===== src/rtl/ov7670_config_seq_if.sv =====
// SCCB write-request channel between the configuration sequencer (master)
// and the SCCB bus engine (slave).
interface ov7670_config_seq_if;
    logic       sccb_start;
    logic [7:0] sccb_reg;
    logic [7:0] sccb_data;
    logic       sccb_ready;
    logic       sccb_nack;

    modport master (
        output sccb_start,
        output sccb_reg,
        output sccb_data,
        input  sccb_ready,
        input  sccb_nack
    );

    modport slave (
        input  sccb_start,
        input  sccb_reg,
        input  sccb_data,
        output sccb_ready,
        output sccb_nack
    );
endinterface


===== src/rtl/ov7670_config_seq.sv =====
// Walks the OV7670 configuration ROM and issues one SCCB register write per
// entry, honouring the 0xFFF0 delay marker and the 0xFFFF end-of-table marker.
//
// state     | meaning
// ----------+--------------------------------------------------------------
// IDLE      | waiting for start after reset
// FETCH     | ROM read strobe for rom_addr
// DECODE    | classify ROM word: end, delay, or register write
// SEND      | wait for master ready, pulse sccb_start
// WAIT_BUSY | wait for master to drop ready (transaction accepted)
// WAIT_DONE | wait for completion, retry on NACK
// DELAY     | inter-write settling delay
// ADVANCE   | step to next ROM entry, abort on table overrun
// DONE      | table finished; sticky done
// ERR       | retry exhaustion or overrun; sticky err, rom_addr = failing entry
module ov7670_config_seq #(
    parameter int DELAY_CYCLES = 1_000_000,
    parameter int MAX_RETRY    = 3,
    parameter int ADDR_W       = 8
) (
    input  logic                  clk,
    input  logic                  rst,
    input  logic                  start,
    output logic [ADDR_W-1:0]     rom_addr,
    output logic                  rom_clk_en,
    input  logic [15:0]           rom_dout,
    ov7670_config_seq_if.master   sccb,
    output logic                  busy,
    output logic                  done,
    output logic                  err
);

    localparam int DLY_W = (DELAY_CYCLES > 1) ? $clog2(DELAY_CYCLES) : 1;
    localparam int RTY_W = (MAX_RETRY > 0) ? $clog2(MAX_RETRY + 1) : 1;
    localparam logic [DLY_W-1:0]  DLY_LAST  = DLY_W'(DELAY_CYCLES - 1);
    localparam logic [RTY_W-1:0]  RTY_MAX   = RTY_W'(MAX_RETRY);
    localparam logic [ADDR_W-1:0] ADDR_LAST = '1;

    typedef enum logic [3:0] {
        IDLE, FETCH, DECODE, SEND, WAIT_BUSY, WAIT_DONE, DELAY, ADVANCE, DONE, ERR
    } state_t;

    state_t            state;
    logic [DLY_W-1:0]  dly_cnt;
    logic [RTY_W-1:0]  retry;

    // Launch in the same cycle ready is observed so the master sees the
    // request on the edge where the sequencer leaves SEND.
    assign sccb.sccb_start = (state == SEND) && sccb.sccb_ready;

    always_ff @(posedge clk) begin
        if (rst) begin
            state          <= IDLE;
            rom_addr       <= '0;
            rom_clk_en     <= 1'b0;
            sccb.sccb_reg  <= '0;
            sccb.sccb_data <= '0;
            busy           <= 1'b0;
            done           <= 1'b0;
            err            <= 1'b0;
            retry          <= '0;
            dly_cnt        <= '0;
        end else begin
            rom_clk_en <= 1'b0;
            case (state)
                IDLE, DONE, ERR: begin
                    if (start) begin
                        rom_addr   <= '0;
                        done       <= 1'b0;
                        err        <= 1'b0;
                        busy       <= 1'b1;
                        rom_clk_en <= 1'b1;
                        state      <= FETCH;
                    end
                end
                FETCH: state <= DECODE;
                DECODE: begin
                    if (rom_dout == 16'hFFFF) begin
                        busy  <= 1'b0;
                        done  <= 1'b1;
                        state <= DONE;
                    end else if (rom_dout == 16'hFFF0) begin
                        dly_cnt <= '0;
                        state   <= DELAY;
                    end else begin
                        sccb.sccb_reg  <= rom_dout[15:8];
                        sccb.sccb_data <= rom_dout[7:0];
                        retry          <= '0;
                        state          <= SEND;
                    end
                end
                SEND: begin
                    if (sccb.sccb_ready) state <= WAIT_BUSY;
                end
                WAIT_BUSY: begin
                    if (!sccb.sccb_ready) state <= WAIT_DONE;
                end
                WAIT_DONE: begin
                    if (sccb.sccb_ready) begin
                        if (!sccb.sccb_nack) begin
                            state <= ADVANCE;
                        end else if (retry < RTY_MAX) begin
                            retry <= retry + RTY_W'(1);
                            state <= SEND;
                        end else begin
                            busy  <= 1'b0;
                            err   <= 1'b1;
                            state <= ERR;
                        end
                    end
                end
                DELAY: begin
                    dly_cnt <= dly_cnt + DLY_W'(1);
                    if (dly_cnt == DLY_LAST) state <= ADVANCE;
                end
                ADVANCE: begin
                    // No wrap: a table without an end marker is a build error.
                    if (rom_addr == ADDR_LAST) begin
                        busy  <= 1'b0;
                        err   <= 1'b1;
                        state <= ERR;
                    end else begin
                        rom_addr   <= rom_addr + ADDR_W'(1);
                        rom_clk_en <= 1'b1;
                        state      <= FETCH;
                    end
                end
                default: state <= IDLE;
            endcase
        end
    end

endmodule


===== src/flat_wrapper.sv =====
// flat-port wrapper written by rule: the top's interface ports become plain ports
module ov7670_config_seq_flat 
#(
    parameter int DELAY_CYCLES = 1_000_000,
    parameter int MAX_RETRY    = 3,
    parameter int ADDR_W       = 8
)
  (clk, rst, start, rom_addr, rom_clk_en, rom_dout, busy, done, err, sccb_sccb_start, sccb_sccb_reg, sccb_sccb_data, sccb_sccb_ready, sccb_sccb_nack);
  ov7670_config_seq_if sccb_i ();
  input  logic clk;
  input  logic rst;
  input  logic start;
  output logic [ADDR_W-1:0] rom_addr;
  output logic rom_clk_en;
  input  logic [15:0] rom_dout;
  output logic busy;
  output logic done;
  output logic err;
  output wire logic [$bits(sccb_i.sccb_start)-1:0] sccb_sccb_start;
  output wire logic [$bits(sccb_i.sccb_reg)-1:0] sccb_sccb_reg;
  output wire logic [$bits(sccb_i.sccb_data)-1:0] sccb_sccb_data;
  input wire logic [$bits(sccb_i.sccb_ready)-1:0] sccb_sccb_ready;
  input wire logic [$bits(sccb_i.sccb_nack)-1:0] sccb_sccb_nack;
  assign sccb_sccb_start = sccb_i.sccb_start;
  assign sccb_sccb_reg = sccb_i.sccb_reg;
  assign sccb_sccb_data = sccb_i.sccb_data;
  assign sccb_i.sccb_ready = sccb_sccb_ready;
  assign sccb_i.sccb_nack = sccb_sccb_nack;
  ov7670_config_seq #(.DELAY_CYCLES(DELAY_CYCLES), .MAX_RETRY(MAX_RETRY), .ADDR_W(ADDR_W)) u_core (.clk(clk), .rst(rst), .start(start), .rom_addr(rom_addr), .rom_clk_en(rom_clk_en), .rom_dout(rom_dout), .sccb(sccb_i), .busy(busy), .done(done), .err(err));
endmodule

===== config.mk =====
export PLATFORM = ihp-sg13g2
export DESIGN_NAME = ov7670_config_seq_flat
export DESIGN_NICKNAME = d
export VERILOG_FILES = /design/src/rtl/ov7670_config_seq_if.sv /design/src/rtl/ov7670_config_seq.sv /design/src/flat_wrapper.sv
export SDC_FILE = /design/constraint.sdc
export NUM_CORES = 1
export LEC_CHECK = 0
export BUFFER_PORTS_ARGS = -buffer_cell sg13g2_buf_1
export CORE_MARGIN = 30
export CORE_UTILIZATION = 62
export DETAILED_ROUTE_END_ITERATION = 10
export PLACE_DENSITY = 0.88
export SYNTH_ARGS = -nofsm -noshare
export SYNTH_HDL_FRONTEND = slang
export SYNTH_SLANG_ARGS = --single-unit

===== constraint.sdc =====
create_clock -name clk -period 2.06 [get_ports clk]
set_input_delay 0.206 -clock clk [delete_from_list [all_inputs] [get_ports clk]]
set_output_delay 0.206 -clock clk [all_outputs]
set_load 0.01 [all_outputs]

Word level (Yosys, flattened, before mapping). Index checks and enable logic that the tools add are counted.

Bitwise operators: 2. Order comparisons: 1. Add/subtract/negate cells: 3. Mux-type cells: 41. Reduce and logical (&&, ||, !) cells: 17. Eq/ne operators: 27.

Operators with widths (count): $mux W20 (2); $pmux W20 S2 (1); $mux W4 (9); $eq A16 B16 Y1 const B (2); $pmux W4 S8 (1); $add A20 B1 Y20 const B (1); $eq A20 B20 Y1 const B (1); $ne A2 B2 Y1 const B (9); $eq A4 B3 Y1 const B (4); $mux W8 (2); $pmux W8 S2 (1); $mux W1 (14); $reduce_and A3 Y1 (4); $reduce_and A6 Y1 (2); $mux W2 (5); $ne A2 B1 Y1 const B (5); $add A8 B1 Y8 const B (1); $eq A4 B2 Y1 const B (2); $eq A4 B4 Y1 const B (2); $eq A8 B8 Y1 const B (1); $reduce_bool A2 Y1 (4); $reduce_and A7 Y1 (1); $reduce_and A5 Y1 (1); $eq A4 B1 Y1 const B (1); 13 further kinds (15).

Bits of input ports: 21. Logic and storage cells: 101. Register bits after elaboration: 54.

Depth between registers and ports, before layout. Gate-level depths: netlist (run 1).

Depth after elaboration: 5. Gate-level depth with buffers: 8. Depth with buffers taken out: 5.

Worst setup path after synthesis (run 1). Ideal clock, no wire load.

Path type: register -> register. From: reg u_core.dly_cnt[4]. To: reg u_core.dly_cnt[19]. Path buffers: 0. Slack: 0.846 ns. Cell stages (with the launch flop): 6. Period minus slack after synthesis: 1.214 ns. Data arrival time: 1.094 ns. Cell sequence: dfrbpq_1 -> nand4_1 -> nor4_2 -> nand4_1 -> or4_1 -> nand3_1.

Cells in the longest elaborated chain, start to end: 2.

RTL lines: from (decl) (line ov7670_config_seq.sv:44) `logic [DLY_W-1:0] dly_cnt;`; from (signal assigned) (line ov7670_config_seq.sv:113) `dly_cnt <= dly_cnt + DLY_W'(1);`; $add A20 B1 Y20 (line ov7670_config_seq.sv:113); $pmux W20 S2 (line ov7670_config_seq.sv:65) `case (state)`.

No other way between the ends. A chain may end at the register's enable or synchronous reset.

Worst setup path after layout (run 1).
From: reg u_core.state[1]. To: reg u_core.dly_cnt[5].

Cells in the longest elaborated chain, start to end: 3.

RTL lines: from (decl) (line ov7670_config_seq.sv:43) `state_t state;`; from (signal assigned) (line ov7670_config_seq.sv:53) `state <= IDLE;`; from (signal assigned) (line ov7670_config_seq.sv:73) `state <= FETCH;`; from (signal assigned) (line ov7670_config_seq.sv:76) `FETCH: state <= DECODE;`; $eq A4 B2 Y1 / $eq A4 B3 Y1 (equally long branches) (line ov7670_config_seq.sv:65); $ne A2 B1 Y1 (no source line), or another cell as far along; $reduce_and A3 Y1 (no source line).

Several ways; a longest one is shown, not always the timed one.

==> out/metrics.cfg, run 1 <==
[timing]
finalMaxSlewViolations=0
finalSetupViolations=0
min_period_ns=1.53
max_slew_margin=0.859
finalCritPeriodShare=0.740
clock_skew_ns=0.00673
tns_ns=0
fmax_mhz=656
worst_slew_pin_slew_ns=0.354
drv_fanout=0
final-hold-violation-count=0
grt_setup_unrepaired=false

[yosys]
syn-cell-area_um2=5470
ys_seq_elements=54
ys_warn_count=1
synth_seq_area_share=0.484
synthCells=356
syn_avg_cell_area_um2=15.4
yosysUniqueCellTypes=33

[clock_tree]
clockBufferDepth=2
cts_hold_buffers=0
cts_tree=done
clkTransAtPathRegs_ns=0.05
insertion_delay_ns=0.23
h-tree-depth=3
cts_buffers=9
cts_sinks=54
cts_root_buf=buf_4
postCtsResizedCells=0
cts_setup_buffers=0

[pwr]
switching_share=0.233
p_sw_uw=578
peakVddDrop_mv=3.70
power_uw=2490
clockPowerShare=0.154
power.density_nw_per_um2=391
p_int_uw=1910
combPwrFrac=0.202
pwr-share-seq=0.644
static-leakage-power_uw=0.154

[layout]
syn_to_final_growth_pct=16.3
fin_area_um2=6360
regMostFlops=u_core.dly_cnt
drive_above_1_share=0.0338
fin_util=0.749
multiInputGateArea_um2=2610
final-seq-area_um2=2650
fill_cells=400
largest_reg_flops=20
final_nets=494
diodes=0

[grt]
grt_max_degree=9
grt_pass1_wl_um=16500
gr-usage-metal2=0.157
groute.usage.overall=0.0599
antenna_found_initial=0
metal3_usage=0.0900
grt_pass1_vias=2699
grt_overflow=0
globalRoutemetal4Util=0
grt-busiest-layer=Metal2

[worst_setup_path]
cp.required_ns=2.17
worstSetupStartpointType=register
crit_slowest_cell=dfrbpq_1
crit_top_cell=buf_1
worst-path-max-fanout=8
cp_slowest_stage_delay_ns=0.20
worstPathArrival_ns=1.63
critical_path_class=reg -> reg
end_kind=register
path_cells=buf_1 -> nor2b_1 -> and2_1 -> buf_1 -> buf_1 -> and2_1 -> nand3b_1 -> a21oi_1

[floorplan]
num_tap_cells=0
die-area_um2=23700
initial_utilization=0.644
core_region_area_um2=8490
core.rowCount=24
dieHeight_um=154
pin_count=50
fp.dieW_um=154

[drt]
antenna_left=0
dr.pass1.iters=4
viasPerCell=5.96
drc=0
via_count=2818
route.metal3.wl_um=4490
first_iter_violations=260
avgRoutedWirePerCell_um=22.3
wl_metal2_um=5580
wl_metal4_um=492
drt-total-wl_um=10600

[placed_design]
place_hpwl_um=8450
routabilityCongestion=0.530
portBuffers=49
placed_area_um2=6220

[run_status]
status=finished, final reports clean

[job]
maxCapViolCount=0

[min_path]
min_path_type=in -> reg

==> routing by layer <==
metal | part of all wire | vias to the layer above
Metal5 | 0 | -
Metal3 | 0.42 | 98
Metal4 | 0.047 | 0
Metal2 | 0.53 | 1237
Metal1 | - | 1483
==> cell type report <==
type                            instances  share of cell area
Clock buffer                            9              0.0205
Inverter                               12              0.0103
Timing Repair Buffer                   70              0.0799
Clock inverter                          2             0.00171
Multi-Input combinational cell        272               0.410
Tie cell                               54              0.0616
Sequential cell                        54               0.416
==> critical path: cells and delay by family (launching register included) <==
family	cells	cell delay, ns
and+or+nand+nor	4	0.57
buffers and inverters	3	0.53
DFF	1	0.20
AOI/OAI and AO/OA	1	0.09
==> power by group through the flow <==
stage          combinational (uW)  clock, uW  sequential (uW)
3_5_place_dp                  499          0             1620
6_report                      503        383             1600
5_1_grt                       560        429             1610
3_3_place_gp                  485          0             1620
2_1_floorplan                 349          0             1630
4_1_cts                       501        394             1600
==> path summary, 6_finish.rpt <==
check,slack [ns],startpoint,end,depth (start not counted)
worst max-delay path,0.53,u_core.state[1]$_SDFFE_PP0P_,u_core.dly_cnt[5]$_SDFFE_PP0P_,8
worst min-delay path,0.15,rom_dout[6],u_core.sccb.sccb_data[6]$_SDFFE_PP0P_,3
worst max register to register,0.53,u_core.state[1]$_SDFFE_PP0P_,u_core.dly_cnt[5]$_SDFFE_PP0P_,8
worst min register to register,0.30,u_core.sccb.sccb_reg[1]$_SDFFE_PP0P_,u_core.sccb.sccb_reg[1]$_SDFFE_PP0P_,2
==> Yosys cell counts (all sizes together) <==
library cell  instances  area, um^2
a22oi                 8        86.8
inv                  12        65.3
or2                   1        9.07
a21o                  3        38.1
o21ai                28         254
and4                  4        58.1
nand3                11        99.8
nand2                45         330
nor3                  9        88.9
nor2b                 4        36.3
a221oi                5        72.6
or4                   4        59.9
xnor2                 2        29.0
nand2b                9        81.6
nand4                10         109
and2                 13         118
nor2                 33         240
a21oi                55         510
buf                  17         143
nor4                  6        87.1
xor2                  1        14.5
tiehi                 1        7.26
nand3b               12         152
dfrbpq               54        2650
mux2                  3        54.4
and3                  6        76.2
==> cells by family (layout without fill, tap and decap cells) <==
family                    count (synthesis)  after routing  synth area share
buffers and inverters                    29             93            0.0382
xor gates and xnor gates                  3              3           0.00797
muxes                                     3              3           0.00996
and+or+nand+nor                         167            167             0.283
DFF                                      54             54             0.484
AOI/OAI and AO/OA                        99             99             0.176
other                                     1             54           0.00133
==> through the flow <==
stage                     hold slack (ns)  setup WS [ns]  cells
after global routing                0.133          0.419    473
after CTS                           0.135          0.548    473
after detailed placement            0.290          0.565    462
final                               0.150          0.535    473
after floorplan                     0.281          0.846    409
after global placement              0.286          0.639    462
==> placed cells by master (no fill, tap or decap), drive strengths merged, types with 5 or more instances in the layout <==
| cell type | n |
|---|---|
| nor2 | 33 |
| nand2b | 9 |
| nand3 | 11 |
| inv | 14 |
| dfrbpq | 54 |
| buf | 79 |
| and2 | 13 |
| nand3b | 12 |
| and3 | 6 |
| nor3 | 9 |
| nor4 | 6 |
| nand2 | 45 |
| a21oi | 55 |
| tiehi | 54 |
| o21ai | 28 |
| a221oi | 5 |
| a22oi | 8 |
| nand4 | 10 |
No activity file was read; power rests on OpenSTA's default activity.
==> run 2: changes to the inputs <==
CORE_UTILIZATION = 52   (was 62)
PLACE_DENSITY = 0.78   (was 0.88)
clock period = 1.4 ns   (was 2.06 ns; I/O delays follow)
==> run 2 against run 1 <==
Net effect:
- die area is 12% higher
- clock power is 49% higher
- routed wire length is 2.2% higher
- sequential power is 48% higher
- clock skew hardly changed
- utilization is 13 points lower
- sequential share of layout area is 0.81 points lower
- via count is 0.21% higher
- critical path type unchanged
==> out/metrics.cfg, run 2 (same netlist as run 1, synthesis figures left out) <==
[grt]
grt_pass1_wl_um=17400  ; +5.1%
grt_max_degree=9  ; unchanged
antenna_found_initial=0  ; unchanged
groute.usage.overall=0.0569  ; -0.00301
grt_overflow=0  ; unchanged
grt_pass1_vias=2910  ; +7.8%

[pwr]
peakVddDrop_mv=7.60  ; +110%
power_uw=3700  ; +49%
static-leakage-power_uw=0.258  ; +67%
power.density_nw_per_um2=570  ; +46%

[timing]
worst_slew_pin_slew_ns=0.322  ; -0.0319 ns
drv_fanout=0  ; unchanged
holdWs_ns=0.0732  ; -0.0766 ns
clock_skew_ns=0.00691  ; +0.000179 ns
finalSetupViolations=0  ; unchanged
tns_ns=0  ; unchanged
max_slew_margin=0.872  ; +0.0127
finalMaxSlewViolations=0  ; unchanged
grt_setup_unrepaired=false
fmax_mhz=765  ; +17%
min_period_ns=1.31  ; -0.218 ns
final-hold-violation-count=0  ; unchanged
finalCritPeriodShare=0.934  ; +0.194

[worst_setup_path]
reg2reg_slack_ns=0.09  ; -0.44 ns
r2r-start=u_core.dly_cnt[10]$_SDFFE_PP0P_
path_cells=or4_2 -> nor4_1 -> nand4_1 -> a21oi_1 -> mux2_1
critical_path_class=reg -> reg
crit_slowest_cell=or4_2
worst-path-max-fanout=8  ; unchanged
worstPathArrival_ns=1.43  ; -0.20 ns
critical_path.top_delay_family=simple AND/OR/NAND/NOR gates
cp_slowest_stage_delay_ns=0.26  ; +0.06 ns
critical_path_buf_inv_count=0  ; -3
worstSetupStartpointType=register
r2r_end=u_core.state[3]$_SDFFE_PP0P_
cp.required_ns=1.52  ; -0.65 ns
reg2reg_depth=5  ; -3
end_kind=register

[drt]
drt-total-wl_um=10800  ; +2.2%
via_count=2824  ; +0.21%
dr.pass1.iters=4  ; unchanged
route.metal3.wl_um=4960  ; +10%
top_layer=Metal4
wl_metal4_um=162  ; -67%
antenna_left=0  ; unchanged
avgRoutedWirePerCell_um=22.2  ; -0.71%
wl_metal2_um=5680  ; +1.8%
first_iter_violations=149  ; -43%
drc=0  ; unchanged
viasPerCell=5.80  ; -2.7%

[floorplan]
core.rowCount=27  ; +13%
initial_utilization=0.524  ; -0.120
die-area_um2=26400  ; +12%
num_tap_cells=0  ; unchanged
dieHeight_um=163  ; +5.6%
core_region_area_um2=10400  ; +23%
fp.dieW_um=163  ; +5.6%
pin_count=50  ; unchanged

[min_path]
min_path_cells=3  ; unchanged
min_from=rom_dout[11]
min_path_type=in -> reg
min_to=u_core.sccb.sccb_reg[3]$_SDFFE_PP0P_

[layout]
fill_cells=599  ; +50%
diodes=0  ; unchanged
syn_to_final_growth_pct=18.6
final_common_cell=buf_1
drive_above_1_share=0.0431  ; +0.00929
final_nets=508  ; +2.8%
final_cell_mix=79 x buf_1, 54 x dfrbpq_1, 54 x tiehi
fin_area_um2=6480  ; +2.0%
largest_reg_flops=20  ; unchanged
regMostFlops=u_core.dly_cnt

[clock_tree]
clockBufferDepth=2  ; unchanged
cts_sinks=54  ; unchanged
cts_buffers=9  ; unchanged
cts_tree=done
clkTransAtPathRegs_ns=0.05  ; about the same
h-tree-depth=3  ; unchanged
insertion_delay_ns=0.24  ; about the same
cts_root_buf=buf_4
cts_hold_buffers=0  ; unchanged
postCtsResizedCells=0  ; unchanged

[placed_design]
routabilityCongestion=0.527  ; -0.58%
portBuffers=49  ; unchanged
place_hpwl_um=8590  ; +1.7%
placed_area_um2=6320  ; +1.7%

[run_status]
status=finished, final reports clean

[job]
maxCapViolCount=0  ; unchanged

## run 2: cell types whose count changed in the layout (fill, tap and decap cells not counted), sizes merged
cell	change
buf	+14
## run 2: worst max-delay path by stage
stage                                    startpoint                              end  slack (ns)  cells past startpoint
detailed placement  u_core.dly_cnt[10]$_SDFFE_PP0P_     u_core.state[3]$_SDFFE_PP0P_        0.11                      5
CTS                 u_core.dly_cnt[10]$_SDFFE_PP0P_     u_core.state[3]$_SDFFE_PP0P_        0.09                      5
global placement    u_core.dly_cnt[10]$_SDFFE_PP0P_     u_core.state[3]$_SDFFE_PP0P_        0.12                      5
finish              u_core.dly_cnt[10]$_SDFFE_PP0P_     u_core.state[3]$_SDFFE_PP0P_        0.09                      5
global route        u_core.dly_cnt[10]$_SDFFE_PP0P_     u_core.state[3]$_SDFFE_PP0P_        0.01                      5
floorplan            u_core.dly_cnt[4]$_SDFFE_PP0P_  u_core.dly_cnt[19]$_SDFFE_PP0P_        0.19                      5
## run 2: report_power, final
part / internal [uW] / switching [uW]
combinational: 290 / 478
sequential: 2300 / 60.1
clock: 242 / 327
total: 2830 / 866
## run 2: per-layer routing
layer   vias to the layer above  GRT usage
Metal1                     1517          -
Metal2                     1269      0.142
Metal5                        -          0
Metal3                       38     0.0913
Metal4                        0          0
## run 2: area by class of cell
| cell class | instances | area, um^2 | area share |
|---|---|---|---|
| clock buffer | 9 | 131 | 0.0201 |
| clock inverter | 2 | 10.9 | 0.00168 |
| inverter | 12 | 65.3 | 0.0101 |
| multi-input combinational | 272 | 2610 | 0.402 |
| sequential | 54 | 2650 | 0.408 |
| tie | 54 | 392 | 0.0604 |
| timing repair buffer | 84 | 635 | 0.0979 |
## run 2: what timing repair did
action                                  4_1_cts  5_1_grt
setup buffers                                 0        2
endpoints found under the setup margin        0        1
hold endpoints to repair                      0        0
## run 2: worst register-to-register path, stage delays in order, from the launching register on
cell,delay (ns)
dfrbpq_1,0.24
or4_2,0.26
nor4_1,0.14
nand4_1,0.18
a21oi_1,0.18
mux2_1,0.19
## run 2: per-stage QoR
| stage | instances | worst slack [ns] | utilization |
|---|---|---|---|
| final | 487 | 0.0926 | 0.621 |
| after global routing | 487 | 0.0117 | 0.621 |
| after CTS | 485 | 0.0891 | 0.619 |
| after detailed placement | 474 | 0.106 | 0.606 |
| after global placement | 474 | 0.123 | 0.606 |
| after floorplan | 409 | 0.186 | - |
==> run 3: changes to the inputs <==
==> constraint.sdc (replaced) <==
create_clock -name clk -period 1.4 [get_ports clk]
set_input_delay 0.07 -clock clk [delete_from_list [all_inputs] [get_ports clk]]
set_output_delay 0.07 -clock clk [all_outputs]
set_load 0.01 [all_outputs]
==> run 3 against run 2 <==
Net effect:
- combinational power is 2% higher
- critical path depth is 1 higher
- clock power is 0.9% lower
- flip-flop and latch count stayed put
- design area is 2.3% higher
- setup slack worse by 0.035 ns
- sequential power hardly changed
- clock-buffer cell count stayed put
- sequential share of layout area is 0.93 points lower
- critical endpoint is now u_core.dly_cnt[19]$_SDFFE_PP0P_
==> out/metrics.cfg, run 3 (same netlist as run 1, synthesis figures left out) <==
[run_status]
status=finished, final reports clean

[timing]
holdWs_ns=0.0188  ; -0.0544 ns
fmax_mhz=745  ; -2.6%
drv_fanout=0  ; unchanged
min_period_ns=1.34  ; +0.0346 ns
finalSetupViolations=0  ; unchanged
finalCritPeriodShare=0.959  ; +0.0247
finalMaxSlewViolations=0  ; unchanged
worst_slew_pin_slew_ns=0.308  ; -0.0141 ns
clock_skew_ns=0.00869  ; +0.00178 ns
max_slew_margin=0.877  ; +0.00562
final-hold-violation-count=0  ; unchanged

[pwr]
power.density_nw_per_um2=560  ; -1.8%
static-leakage-power_uw=0.256  ; -0.96%
peakVddDrop_mv=5.86  ; -23%

[layout]
largest_reg_flops=20  ; unchanged
syn_to_final_growth_pct=21.4
final_cell_mix=85 x buf_1, 54 x dfrbpq_1, 54 x tiehi
regMostFlops=u_core.dly_cnt
fin_area_um2=6640  ; +2.3%
final_common_cell=buf_1
diodes=0  ; unchanged
fill_cells=573  ; -4.3%
fin_util=0.636  ; +0.0144
drive_above_1_share=0.0479  ; +0.00478
instances_no_fill=501  ; +2.9%
final_nets=522  ; +2.8%

[floorplan]
fp.dieW_um=163  ; unchanged
core.rowCount=27  ; unchanged
initial_utilization=0.524  ; unchanged
num_tap_cells=0  ; unchanged
pin_count=50  ; unchanged
core_region_area_um2=10400  ; unchanged
dieHeight_um=163  ; unchanged
die-area_um2=26400  ; unchanged

[drt]
first_iter_violations=97  ; -35%
via_count=2894  ; +2.5%
dr.pass1.iters=5  ; +1
drc=0  ; unchanged
avgRoutedWirePerCell_um=21.9  ; -1.4%
viasPerCell=5.78  ; -0.38%
antenna_left=0  ; unchanged
drt-total-wl_um=11000  ; +1.5%

[worst_setup_path]
crit_top_cell=nand4_1
r2r-start=u_core.dly_cnt[10]$_SDFFE_PP0P_
reg2reg_slack_ns=0.06  ; -0.03 ns
reg2reg_depth=6  ; +1
worstPathArrival_ns=1.46  ; +0.03 ns
crit_slowest_cell=nor4_2
path_cells=buf_1 -> nand4_1 -> nor4_2 -> nand4_1 -> or4_1 -> nand3_1
endpoint=u_core.dly_cnt[19]$_SDFFE_PP0P_
critical_path_class=reg -> reg
cp.required_ns=1.51  ; about the same
critical_path.top_delay_family=simple AND/OR/NAND/NOR gates
worstSetupStartpointType=register
startpoint=u_core.dly_cnt[10]$_SDFFE_PP0P_
critical_path_buf_inv_count=1  ; +1
cp_slowest_stage_delay_ns=0.28  ; +0.02 ns
r2r_end=u_core.dly_cnt[19]$_SDFFE_PP0P_
cp_num_cells=6  ; +1
worst-path-max-fanout=7  ; -1
end_kind=register

[grt]
grt_overflow=0  ; unchanged
grt_max_degree=9  ; unchanged
grt_pass1_wl_um=17500  ; +0.66%
groute.usage.overall=0.0569  ; about the same
antenna_found_initial=0  ; unchanged
grt_pass1_vias=2861  ; -1.7%

[placed_design]
place_hpwl_um=8560  ; -0.41%
routabilityCongestion=0.531  ; +0.72%
placed_area_um2=6310  ; -0.26%
portBuffers=49  ; unchanged
dp_cells=473  ; -0.21%

[job]
maxCapViolCount=0  ; unchanged

[min_path]
min_path_type=in -> reg

[clock_tree]
h-tree-depth=3  ; unchanged
cts_root_buf=buf_4
cts_tree=done
cts_sinks=54  ; unchanged
clkTransAtPathRegs_ns=0.05  ; about the same
insertion_delay_ns=0.23  ; about the same
cts_buffers=9  ; unchanged
clockBufferDepth=2  ; unchanged

==> run 3: changes by cell type in the layout (fill, tap and decap cells not counted) <==
| cell | change |
|---|---|
| buf_1 | +6 |
| nor3_2 | +1 |
| buf_4 | -3 |
| dlygate4sd3_1 | +6 |
| buf_2 | +5 |
| nor3_1 | -1 |
==> run 3: layout make-up <==
cell class	count	area [um^2]	share of cell area
sequential	54	2650	0.399
multi-input combinational	272	2610	0.394
timing repair buffer	98	778	0.117
inverter	12	65.3	0.00984
tie	54	392	0.0591
clock buffer	9	131	0.0197
clock inverter	2	10.9	0.00164
==> run 3: power by group <==
part / switching (uW) / total [uW] / internal, uW
clock: 322 / 564 / 242
combinational: 482 / 786 / 305
sequential: 64.5 / 2360 / 2300
total: 868 / 3710 / 2850
==> run 3: worst reg2reg max path, stage by stage, from the launching register on <==
cell,delay [ns]
dfrbpq_1,0.19
buf_1,0.15
nand4_1,0.18
nor4_2,0.28
nand4_1,0.20
or4_1,0.19
nand3_1,0.05
==> run 3: how the worst min path moves through the flow <==
stage / start / endpoint / slack [ns] / depth (start not counted)
final: rom_dout[6] / u_core.sccb.sccb_data[6]$_SDFFE_PP0P_ / 0.02 / 3
after global routing: rom_dout[6] / u_core.sccb.sccb_data[6]$_SDFFE_PP0P_ / 0.001 / 3
after CTS: rom_dout[6] / u_core.sccb.sccb_data[6]$_SDFFE_PP0P_ / 0.0004 / 3
after detailed placement: rom_dout[4] / u_core.sccb.sccb_data[4]$_SDFFE_PP0P_ / 0.25 / 3
after global placement: rom_dout[13] / u_core.sccb.sccb_reg[5]$_SDFFE_PP0P_ / 0.25 / 3
after floorplan: rom_dout[1] / u_core.sccb.sccb_data[1]$_SDFFE_PP0P_ / 0.18 / 2
==> run 3: metrics by stage <==
step / TNS, ns / setup slack [ns] / total power (uW)
after floorplan: 0 / 0.186 / 2910
after global placement: 0 / 0.125 / 3120
after detailed placement: 0 / 0.0990 / 3140
after CTS: 0 / 0.0794 / 3710
after global routing: -0.0427 / -0.0229 / 3890
final: 0 / 0.0580 / 3710
==> run 3: layer usage <==
layer	wire [um]	vias to the layer above	GRT usage
Metal5	0	-	0
Metal4	311	0	0
Metal3	4960	60	0.0910
Metal2	5690	1291	0.142
Metal1	-	1543	-
==> run 3: what timing repair did <==
action | CTS | global route
hold buffers | 3 | 3
setup buffers | 0 | 11
gates resized for setup | 0 | 2
endpoints found under the setup margin | 0 | 20
hold endpoints to repair | 3 | 3
